`config.mk`:
```
export PLATFORM = asap7
export DESIGN_NAME = seg7_scan_decoder_flat
export DESIGN_NICKNAME = d
export VERILOG_FILES = /design/src/rtl/seg7_scan_decoder_if.sv /design/src/rtl/seg7_scan_decoder.sv /design/src/flat_wrapper.sv
export SDC_FILE = /design/constraint.sdc
export NUM_CORES = 1
export LEC_CHECK = 0
export ABC_AREA = 0
export BUFFER_PORTS_ARGS = -buffer_cell BUFx4_ASAP7_75t_R
export CAP_MARGIN = 20
export CORE_AREA = 1 1 13 7.3
export CORNER = BC
export DETAILED_ROUTE_END_ITERATION = 7
export DIE_AREA = 0 0 14 8.3
export PLACE_DENSITY = 0.74
export SLEW_MARGIN = 40
export SYNTH_ARGS = -nofsm -noshare
export SYNTH_HDL_FRONTEND = slang
export SYNTH_SLANG_ARGS = --single-unit
```
`constraint.sdc`:
```
# times in ps, capacitances in fF
create_clock -name clk -period 213 [get_ports clk]
set_clock_uncertainty 20 [all_clocks]
set_input_delay 0 -clock clk [delete_from_list [all_inputs] [get_ports clk]]
set_output_delay 0 -clock clk [all_outputs]
set_load 0.5 [all_outputs]
```
`src/rtl/seg7_scan_decoder_if.sv`:
```
// seg7_scan_decoder_if: display-bus observation interface.
// Ports:
//   seg_n       - active-low segments, bit0=a .. bit6=g
//   an_n        - active-low digit enables
//   hex_out     - decoded nibbles, digit i at [4i+3:4i]
//   digit_valid - per-digit legal decode flag
//   digit_blank - per-digit all-segments-off flag
//   frame_valid - pulse when every digit has been committed
//   err         - pulse on an illegal pattern or a multi-digit enable
interface seg7_scan_decoder_if #(parameter int NUM_DIGITS = 4);
    logic [6:0]              seg_n;
    logic [NUM_DIGITS-1:0]   an_n;
    logic [4*NUM_DIGITS-1:0] hex_out;
    logic [NUM_DIGITS-1:0]   digit_valid;
    logic [NUM_DIGITS-1:0]   digit_blank;
    logic                    frame_valid;
    logic                    err;
    modport master(output seg_n, an_n, input hex_out, digit_valid, digit_blank, frame_valid, err);
    modport slave(input seg_n, an_n, output hex_out, digit_valid, digit_blank, frame_valid, err);
endinterface

```
`src/rtl/seg7_scan_decoder.sv`:
```
// seg7_scan_decoder: rebuilds hex nibbles from a multiplexed active-low 7-segment bus.
// Ports:
//   clk   - system clock, rising edge
//   reset - synchronous, active-high
//   bus   - seg7_scan_decoder_if slave (seg_n/an_n in; hex_out, digit_valid,
//           digit_blank, frame_valid, err out)
module seg7_scan_decoder #(
    parameter int NUM_DIGITS    = 4,
    parameter int STABLE_CYCLES = 4
) (
    input logic           clk,
    input logic           reset,
    seg7_scan_decoder_if.slave bus
);
    localparam int CW = $clog2(STABLE_CYCLES + 1);
    localparam int SW = NUM_DIGITS + 7;
    // Segment patterns for nibbles F..0, entry k at [7k+6:7k].
    localparam logic [16*7-1:0] PAT = {
        7'h0E, 7'h06, 7'h21, 7'h46, 7'h03, 7'h08, 7'h18, 7'h00,
        7'h78, 7'h02, 7'h12, 7'h19, 7'h30, 7'h24, 7'h79, 7'h40
    };
    typedef enum logic {SETTLE, LOCKED} state_t;
    state_t                  st;
    logic [SW-1:0]           smp, cur;
    logic [CW-1:0]           cnt;
    logic [NUM_DIGITS-1:0]   seen, lo, cmask, dv, db;
    logic [4*NUM_DIGITS-1:0] hex;
    logic                    fv, er, same, commit, one, hit, blank, bad;
    logic [3:0]              nib;
    always_comb begin
        cur    = {bus.an_n, bus.seg_n};
        same   = cur == smp;
        // The commit edge is the one that would bring the count to STABLE_CYCLES.
        commit = same && st == SETTLE && cnt == CW'(STABLE_CYCLES - 1);
        lo     = ~bus.an_n;
        one    = lo != '0 && (lo & (lo - NUM_DIGITS'(1))) == '0;
        hit    = 1'b0;
        nib    = 4'd0;
        for (int k = 0; k < 16; k++)
            if (bus.seg_n == PAT[k*7 +: 7]) begin
                hit = 1'b1;
                nib = 4'(k);
            end
        blank  = bus.seg_n == 7'h7F;
        cmask  = (commit && one) ? lo : '0;
        // All-ones enables is inter-digit blanking and never an error.
        bad    = commit && lo != '0 && (!one || (!hit && !blank));
    end
    always_ff @(posedge clk) begin
        if (reset) begin
            smp  <= '1;
            cnt  <= '0;
            st   <= SETTLE;
            seen <= '0;
            hex  <= '0;
            dv   <= '0;
            db   <= '0;
            fv   <= 1'b0;
            er   <= 1'b0;
        end else begin
            smp  <= cur;
            cnt  <= !same ? '0 : (cnt == CW'(STABLE_CYCLES) ? cnt : cnt + CW'(1));
            st   <= !same ? SETTLE : (commit ? LOCKED : st);
            er   <= bad;
            fv   <= seen == '1;
            // A commit on the frame edge lands in the freshly cleared mask.
            seen <= (seen == '1 ? '0 : seen) | cmask;
            for (int i = 0; i < NUM_DIGITS; i++)
                if (cmask[i]) begin
                    if (hit) hex[4*i +: 4] <= nib;
                    dv[i] <= hit;
                    db[i] <= !hit && blank;
                end
        end
    end
    assign bus.hex_out     = hex;
    assign bus.digit_valid = dv;
    assign bus.digit_blank = db;
    assign bus.frame_valid = fv;
    assign bus.err         = er;
endmodule
```
`src/flat_wrapper.sv`:
```
// flat-port wrapper written by rule: the top's interface ports become plain ports
module seg7_scan_decoder_flat 
#(
    parameter int NUM_DIGITS    = 4,
    parameter int STABLE_CYCLES = 4
)
  (clk, reset, bus_seg_n, bus_an_n, bus_hex_out, bus_digit_valid, bus_digit_blank, bus_frame_valid, bus_err);
  seg7_scan_decoder_if #(.NUM_DIGITS(NUM_DIGITS)) bus_i ();
  input logic clk;
  input logic reset;
  input wire logic [$bits(bus_i.seg_n)-1:0] bus_seg_n;
  input wire logic [$bits(bus_i.an_n)-1:0] bus_an_n;
  output wire logic [$bits(bus_i.hex_out)-1:0] bus_hex_out;
  output wire logic [$bits(bus_i.digit_valid)-1:0] bus_digit_valid;
  output wire logic [$bits(bus_i.digit_blank)-1:0] bus_digit_blank;
  output wire logic [$bits(bus_i.frame_valid)-1:0] bus_frame_valid;
  output wire logic [$bits(bus_i.err)-1:0] bus_err;
  assign bus_i.seg_n = bus_seg_n;
  assign bus_i.an_n = bus_an_n;
  assign bus_hex_out = bus_i.hex_out;
  assign bus_digit_valid = bus_i.digit_valid;
  assign bus_digit_blank = bus_i.digit_blank;
  assign bus_frame_valid = bus_i.frame_valid;
  assign bus_err = bus_i.err;
  seg7_scan_decoder #(.NUM_DIGITS(NUM_DIGITS), .STABLE_CYCLES(STABLE_CYCLES)) u_core (.clk(clk), .reset(reset), .bus(bus_i));
endmodule
```
==> summary.txt, run 1 <==
Setup path
  – Critical path class: flip-flop to flip-flop
  – Reg2reg setup slack: -29 ps
  – Slowest CP cell: OR5x1
  – FF-to-FF End: u_core.bus.hex_out[6]$_SDFFE_PP0P_
  – Startpoint class of the critical path: flip-flop
  – CP required: 236 ps
  – Crit. Startpoint: u_core.smp[2]$_SDFF_PP1_
  – CP endpoint kind: flip-flop
  – CP endpoint: u_core.bus.hex_out[6]$_SDFFE_PP0P_
  – Max incr delay on CP: 43 ps
  – CP max FO: 5
  – Crit-path cells: XNOR2x2 > OR4x1 > OR5x1 > OR3x1 > BUFx6f > OA211x2 > AO21x2
  – Worst path arrival time: about 260 ps
  – Worst-case reg-to-reg path depth: 7
  – FF-to-FF Start: u_core.smp[2]$_SDFF_PP1_

Worst hold path
  – WHS Path Cells: 6
  – Path type of the worst min-delay path: primary input to flip-flop
  – Worst hold start: bus_an_n[3]

STA
  – Max_slew headroom: 0.785
  – PnR worst setup slack: -28.5 ps
  – Hold WS: between 7 and 8 ps
  – Min Tclk post-route: 242 ps
  – Setup violators final: 30
  – Period utilization: 1.13
  – Max Fclk: 4140 MHz
  – Unrepaired setup endpoints after global routing: yes
  – Slew of the pin with the lowest slew margin: 68.7 ps
  – Fin. Hold Viols: 0
  – Max Transition Viols Final: 0

Outcome
  – Status: complete, but fails checks
  – Failing checks: negative setup slack

Synthesis
  – Register area share after synthesis: 0.371
  – Mapped Area: 35.3 sq um
  – Synth warnings: 1
  – Syn_nets: 289
  – Number of synthesized register bits: 45
  – Synth Instances: 276
  – Synth async-reset ratio: 0
  – Top FF cell, synth: DFFHQNx1
  – Synthesized area per cell: 0.128 sq um
  – Unique masters post-synth: 29

GRT
  – GR Layer Usage M2: 0.219
  – Vias in the first global route: between 2000 and 3000
  – Most Crowded Layer GR: M2
  – GRT M4 Usage: 0.0357
  – GR Util M3: 0.150
  – Tot GR Track Use: 0.0875
  – Largest net degree at the start of global routing: 22
  – First-pass GRT wire length: 1.28 mm
  – GR Overflow Total: 0

Route
  – Post-DRT Antenna Nets: 0
  – Via count: 2879
  – Vias per cell: 6.65
  – Residual DRC: 0
  – M2 wire length: 323 um
  – M4 wire length: 106 um
  – DRT Pass-1 Iters: 3
  – Final WL: 776 um
  – M3 WL: 318 um
  – 1st-iter DRT viols: 60
  – Wire per inst: about 1.8 um

Clock network
  – Clock latency on the worst-skew pair: 44 ps
  – Num Clock Sinks: 45
  – TritonCTS Buffers: 5
  – Clk root buf: BUFx4
  – CTS clk-pin slew, worst paths: 19 ps
  – CTS tree: built
  – H-tree levels: 2
  – Clk buf depth: 2

Die
  – Die ar.: 116 sq um
  – Width of the die: about 14 um
  – Die Span Y: 8.30 um
  – Number of I/O pins: 39
  – Core area: approximately 74 sq um
  – # rows: 23
  – Starting Density: 0.477

Power
  – Clock network power share: 0.300
  – Power Density: 13200 mW/mm^2
  – P_sw: 158 uW
  – Maximum VDD drop: 5740 uV
  – Internal power: between 400 and 500 uW
  – Net Sw Frac: 0.257
  – Sequential share of power: 0.522
  – Combinational power share: 0.178
  – Lkg Pwr: 0.0341 uW

Layout
  – Commonest non-fill, non-tap cell in the layout: DFFHQNx1
  – Final Core Density: 0.629
  – ANT cells: 0
  – Layout net count: 399
  – Most frequent cells in the layout: DFFHQNx1 (45), BUFx4 (43), BUFx2 (42)
  – Area grow syn2layout: 31.8%
  – Share of cells above drive strength 1: 0.579

Placed design
  – Port Buffers: 38
  – Dpl hpwl: 583 um
  – Placer Congestion: 0.520

Run
  – Max_cap viols: 0
logic make-up after synthesis:
kind of cell	count (synthesis)	synth area share
flip-flops	45	0.371
buffers and inverters	59	0.105
AO/OA/AOI/OAI	65	0.204
AND/OR/NAND/NOR	92	0.250
XOR/XNOR	15	0.0697
metal layers:
metal | up-vias | share of wire
M7 | - | 0
M6 | 0 | 0
M5 | 0 | 0.035
M4 | 30 | 0.14
M3 | 195 | 0.41
M2 | 1508 | 0.42
M1 | 1146 | -
layout make-up:
cell class                      instances  area (sq um)
Multi-Input combinational cell        172          18.6
Inverter                               40          1.76
Clock buffer                            7         0.700
Sequential cell                        45          13.1
Tap cell                               46          1.34
Fill cell                             383          27.5
Clock inverter                          1        0.0729
Timing Repair Buffer                  122          11.0
sequential cells by signal (all words and copies together), names as in the netlist:
name,cells
u_core.bus.frame_valid,1
u_core.smp,11
u_core.bus.digit_blank,4
u_core.bus.digit_valid,4
u_core.bus.err,1
u_core.st,1
u_core.seen,4
u_core.cnt,3
u_core.bus.hex_out,16
what timing repair did:
action | 4_1_cts | 5_1_grt
setup buffers | 1 | 1
hold buffers | 41 | 0
pin swaps | 4 | 6
setup endpoints to repair | 30 | 30
endpoints found under the hold margin | 34 | 0
resized for setup | 4 | 0
worst min-delay path by stage:
stage / endpoint / slack, ps
CTS: u_core.smp[10]$_SDFF_PP1_ / 6
finish: u_core.smp[10]$_SDFF_PP1_ / 7
floorplan: u_core.smp[7]$_SDFF_PP1_ / -15
detailed placement: u_core.smp[6]$_SDFF_PP1_ / 6
global placement: u_core.smp[6]$_SDFF_PP1_ / 6
global route: u_core.smp[10]$_SDFF_PP1_ / 6
cell usage after synthesis, types with 2 or more instances:
cell      count  area share
AND2x2        7       0.017
AND3x1        2      0.0050
AO21x1        8       0.020
AO21x2       16       0.046
AO31x2        2       0.013
AOI21x1       5       0.017
BUFx2         8       0.017
BUFx3         3      0.0074
BUFx4f        2      0.0066
BUFx6f        6       0.025
DFFHQNx1     45        0.37
INVx1        39       0.048
NAND2x1      11       0.027
NOR2x1       14       0.035
OA211x2      23       0.076
OA21x2       10       0.029
OR2x2        19       0.047
OR3x1        15       0.037
OR4x1        12       0.035
OR5x1         8       0.026
XNOR2x1       4       0.020
XNOR2x2      10       0.045
power groups by stage:
stage | Combinational (uW) | Sequential, uW | Clock [uW]
after floorplan | 60.8 | 333 | 0
after global placement | 90.1 | 333 | 0
after detailed placement | 91.1 | 333 | 0
after CTS | 108 | 321 | 186
after global routing | 114 | 321 | 194
final | 110 | 321 | 184
worst max-delay path: cells and delay by family, from the launching register on:
family | cells | cell delay [ps]
simple gates | 3 | 98
compound gates | 2 | 40
xor+xnor | 1 | 27
flops | 1 | 39
buf+inv | 1 | 15
metrics by stage:
step / instances / TNS, ps / worst slack [ps] / cell area [sq um] / total power (uW)
final: 433 / -687 / -28.5 / 46.6 / 615
after global routing: 433 / -832 / -34.1 / 46.6 / 629
after CTS: 432 / -632 / -27.3 / 46.5 / 615
after detailed placement: 383 / -875 / -37.3 / 42.6 / 424
after global placement: 383 / -777 / -32.8 / 42.6 / 423
after floorplan: 276 / -525 / -22.3 / 35.3 / 394
No activity file was read; power rests on OpenSTA's default activity.
==> inputs of run 2 (changes only) <==
Settings changed: PLACE_DENSITY 0.74 to 0.71.
Clock period 213 ps to 280 ps, I/O delays scaled along.
==> run 2 against run 1 <==
The run now ends clean. Worst setup slack improved by 54 ps. Global-route usage decreased by 1.1 points. Die area unchanged. Hold slack got worse by 6.1 ps. Sequential share of layout area increased by 2.5 points. Critical path type unchanged. Critical endpoint is now u_core.bus.digit_blank[0]$_SDFFE_PP0P_. Largest cell class unchanged.
==> summary.txt, run 2 (same netlist as run 1, synthesis figures left out) <==
STA
  – Min Tclk post-route: around 250 ps
  – Fin. Hold Viols: 0
  – Unrepaired setup endpoints after global routing: no
  – Period utilization: 0.908
  – Slew of the pin with the lowest slew margin: 97.5 ps
  – Post-route setup TNS: 0 ps
  – Max Fclk: 3930 MHz
  – Max Transition Viols Final: 0
  – Max_slew headroom: 0.695
  – PnR worst setup slack: 25.7 ps
  – Setup violators final: 0

Layout
  – Layout net count: between 300 and 400
  – Area grow syn2layout: 20.9%
  – Fill cell count: about 400
  – ANT cells: 0
  – Max reg flops: 16
  – Share of cells above drive strength 1: 0.516
  – Most frequent cells in the layout: DFFHQNx1 (45), BUFx4 (43), BUFx2 (43)
  – Commonest non-fill, non-tap cell in the layout: DFFHQNx1

Route
  – Post-DRT Antenna Nets: 0
  – DRT Pass-1 Iters: 3
  – Wire per inst: around 1.8 um
  – 1st-iter DRT viols: 61
  – Residual DRC: 0
  – Via count: 2671
  – Vias per cell: 6.83
  – Final WL: 706 um

Setup path
  – FF-to-FF Start: u_core.smp[6]$_SDFF_PP1_
  – Worst path arrival time: 270 ps
  – CP max FO: 9
  – Critical path class: flip-flop to flip-flop
  – Startpoint class of the critical path: flip-flop
  – Worst-case reg-to-reg path depth: 7
  – CP required: 296 ps
  – Crit. Startpoint: u_core.smp[6]$_SDFF_PP1_
  – CP endpoint kind: flip-flop

Worst hold path
  – Path type of the worst min-delay path: primary input to flip-flop
  – WHS Path Cells: 5
  – Worst hold start: bus_an_n[1]

Run
  – Max_cap viols: 0

Placed design
  – Place WS: 28.7 ps
  – Placer Congestion: 0.513
  – Port Buffers: 38
  – Dpl hpwl: roughly 500 um

Die
  – # rows: 23
  – Core area: 74.1 sq um
  – Die Span Y: 8.30 um
  – Number of I/O pins: 39
  – Starting Density: 0.477
  – Width of the die: 14 um
  – Die ar.: 116 sq um

Clock network
  – Clock latency on the worst-skew pair: about 43 ps
  – H-tree levels: 2
  – TritonCTS Buffers: 5
  – CTS clk-pin slew, worst paths: roughly 19 ps
  – Clk root buf: BUFx4
  – Clk buf depth: 2
  – CTS tree: built
  – Num Clock Sinks: 45

Power
  – Power Density: about 11000 mW/mm^2
  – Lkg Pwr: between 0.02 and 0.03 uW
  – Maximum VDD drop: 5140 uV

Outcome
  – Status: finished, final reports clean

GRT
  – GR Layer Usage M2: 0.198
  – GRT M4 Usage: 0.0281
  – Vias in the first global route: 2409
  – Most Crowded Layer GR: M2
  – Tot GR Track Use: 0.0762
  – First-pass GRT wire length: 1.12 mm
  – Largest net degree at the start of global routing: 25
  – GR Util M3: 0.130
  – GR Overflow Total: 0
-- run 2: cell type report --
type	instances	area, sq um	area share
tap	46	1.34	0.0314
timing repair buffer	80	6.94	0.162
inverter	40	1.76	0.0413
clock buffer	8	1.05	0.0246
multi-input combinational	172	18.5	0.433
sequential	45	13.1	0.307
-- run 2: routing by layer --
layer / wire length (um) / vias up
M3: 294 / 188
M5: 19 / 0
M1: - / 1062
M7: 0 / -
M2: 315 / 1396
M4: 76 / 25
M6: 0 / 0
-- run 2: per-stage QoR --
step / power [uW] / hold slack, ps / utilization / instances / cell area, sq um
after floorplan: 300 / -14.8 / - / 276 / 35.3
after detailed placement: 307 / 7.30 / 0.521 / 341 / 38.6
final: 484 / 1.32 / 0.576 / 391 / 42.7
after CTS: 485 / 0.153 / 0.576 / 391 / 42.7
after global placement: 306 / 6.75 / 0.521 / 341 / 38.6
after global routing: 493 / 0.903 / 0.576 / 391 / 42.7
-- run 2: worst paths after layout --
check                                            to  slack [ps]
max          u_core.bus.digit_blank[0]$_SDFFE_PP0P_          26
min                        u_core.smp[8]$_SDFF_PP1_           1
max reg2reg  u_core.bus.digit_blank[0]$_SDFFE_PP0P_          26
min reg2reg               u_core.seen[3]$_SDFF_PP0_          27
-- run 2: where the power goes --
part	switching, uW	internal [uW]
Combinational	33.1	33.2
Clock	77.8	95.4
Sequential	1.60	243
-- run 2: worst max-delay path: stages (launching register included) --
cell      delay, ps
DFFHQNx1         40
XNOR2x2          28
OR4x1            26
OR5x1            43
OR3x1            41
OR2x2            23
AOI21x1           8
BUFx2            16
-- run 2: what timing repair did --
item	CTS	global route
gates resized for setup	0	0
hold buffers	42	0
hold endpoints to repair	44	0
setup buffers	0	0
==> inputs of run 3 (changes only) <==
Settings changed: HOLD_SLACK_MARGIN set to 2.0.
==> run 3 against run 2 <==
Core utilization increased by 0.59 points. Highest routed layer unchanged. Final cell count increased by 1.5%. Design area is 1.0% higher. Non-clock buffer count rose by 6. Hold slack gained 10 ps. Via count increased by 0.97%.
==> summary.txt, run 3 (same netlist as run 1, synthesis figures left out) <==
Layout
  – Area grow syn2layout: 22.1%
  – Layout net count: 363
  – ANT cells: 0
  – Max reg flops: 16
  – Fill cell count: 397
  – Commonest non-fill, non-tap cell in the layout: BUFx2
  – Share of cells above drive strength 1: 0.524
  – Most frequent cells in the layout: BUFx2 (49), DFFHQNx1 (45), BUFx4 (43)
  – Post-Layout Cell Count: 397

GRT
  – GR Overflow Total: 0
  – Vias in the first global route: approximately 2500
  – Tot GR Track Use: 0.0761
  – Largest net degree at the start of global routing: 25
  – First-pass GRT wire length: 1.12 mm

Setup path
  – FF-to-FF End: u_core.bus.digit_blank[0]$_SDFFE_PP0P_
  – Crit-path cells: XNOR2x2 > OR4x1 > OR5x1 > OR3x1 > OR2x2 > AOI21x1 > BUFx2
  – Max incr delay on CP: between 40 and 50 ps
  – Slowest CP cell: OR5x1
  – CP required: approximately 300 ps
  – Critical path class: flip-flop to flip-flop
  – Worst-case reg-to-reg path depth: 7
  – CP endpoint kind: flip-flop
  – Worst path arrival time: between 200 and 300 ps
  – FF-to-FF Start: u_core.smp[6]$_SDFF_PP1_
  – Reg2reg setup slack: 26 ps
  – Startpoint class of the critical path: flip-flop
  – CP max FO: 9

Die
  – Die ar.: between 100 and 150 sq um
  – Starting Density: 0.477
  – Width of the die: 14 um
  – Number of I/O pins: 39
  – Core area: 74.1 sq um
  – # rows: 23
  – Die Span Y: 8.30 um

Worst hold path
  – Worst hold start: bus_an_n[0]
  – Endpoint, Worst Hold: u_core.smp[7]$_SDFF_PP1_
  – WHS Path Cells: 6
  – Path type of the worst min-delay path: primary input to flip-flop

Clock network
  – Post-CTS Setup Inserts: 0
  – Post_cts resized: 0
  – Clk root buf: BUFx4
  – TritonCTS Buffers: 5
  – CTS clk-pin slew, worst paths: 19 ps
  – Clk buf depth: 2
  – Num Clock Sinks: 45
  – H-tree levels: 2
  – Clock latency on the worst-skew pair: approximately 43 ps
  – CTS tree: built

Run
  – Max_cap viols: 0

Route
  – 1st-iter DRT viols: 59
  – Final WL: 708 um
  – Residual DRC: 0
  – Via count: 2697
  – Wire per inst: 1.78 um
  – Vias per cell: 6.79
  – Post-DRT Antenna Nets: 0
  – DRT Pass-1 Iters: 2

Placed design
  – Dpl hpwl: ~500 um
  – Placer Congestion: about 0.51
  – Placed cells: 341
  – Port Buffers: 38

Outcome
  – Status: finished, final reports clean

STA
  – Setup violators final: 0
  – Unrepaired setup endpoints after global routing: no
  – Min Tclk post-route: about 250 ps
  – Max Fclk: ~3900 MHz
  – Post-route setup TNS: 0 ps
  – Period utilization: 0.907
  – Fin. Hold Viols: 0
  – Max Transition Viols Final: 0
  – Max_slew headroom: 0.692
  – Slew of the pin with the lowest slew margin: 98.6 ps

Power
  – Power Density: 11300 mW/mm^2
  – Lkg Pwr: 0.0297 uW
  – Maximum VDD drop: 5190 uV
run 3: worst max-delay path by stage:
| stage | cells past startpoint | end | startpoint | slack, ps |
|---|---|---|---|---|
| 6_report | 7 | u_core.bus.digit_blank[0]$_SDFFE_PP0P_ | u_core.smp[6]$_SDFF_PP1_ | 26 |
| 5_1_grt | 7 | u_core.bus.digit_blank[0]$_SDFFE_PP0P_ | u_core.smp[1]$_SDFF_PP1_ | 21 |
| 4_1_cts | 7 | u_core.bus.digit_blank[0]$_SDFFE_PP0P_ | u_core.smp[2]$_SDFF_PP1_ | 26 |
| 3_5_place_dp | 6 | u_core.bus.hex_out[9]$_SDFFE_PP0P_ | u_core.smp[2]$_SDFF_PP1_ | 29 |
| 3_3_place_gp | 6 | u_core.bus.hex_out[10]$_SDFFE_PP0P_ | u_core.smp[2]$_SDFF_PP1_ | 30 |
| 2_1_floorplan | 7 | u_core.bus.hex_out[12]$_SDFFE_PP0P_ | u_core.smp[2]$_SDFF_PP1_ | 44 |
run 3: what timing repair did:
action / in CTS / in global routing
endpoints found under the hold margin: 44 / 0
hold buffers: 48 / 0
endpoints found under the setup margin: 0 / 0
run 3: power by group:
group	total (uW)	internal, uW	switching (uW)
logic	68.1	34.6	33.5
registers	244	243	1.60
clock network	174	95.5	78.2
total	486	373	113
run 3: cell type report:
class,count,area [sq um],area share
repair buffers,86,7.38,0.171
well taps,46,1.34,0.0311
flip-flops and latches,45,13.1,0.304
clock buffers,8,1.05,0.0243
multi-input cells,172,18.5,0.429
inverters,40,1.76,0.0409
run 3: worst max-delay path, delay by kind of cell (launching register included):
family                 cells  cell delay [ps]
AND/OR/NAND/NOR            4              134
flip-flops                 1               40
XOR/XNOR                   1               28
buffers and inverters      1               16
AO/OA/AOI/OAI              1                8
run 3: stage by stage:
stage	worst slack [ps]	power (uW)	util	hold slack (ps)	cell area, sq um
after floorplan	44.0	300	-	-14.8	35.3
after global placement	30.3	306	0.521	6.75	38.6
after detailed placement	28.7	307	0.521	7.30	38.6
after CTS	26.3	486	0.582	10.4	43.2
after global routing	20.8	494	0.582	11.4	43.2
final	25.9	486	0.582	11.5	43.2
run 3: metal layers:
layer	vias up	track usage	wire, um
M1	1073	-	-
M2	1412	0.196	312
M3	181	0.130	294
M4	31	0.0291	81
M5	0	0.0176	20
M6	0	0	0
M7	-	0	0
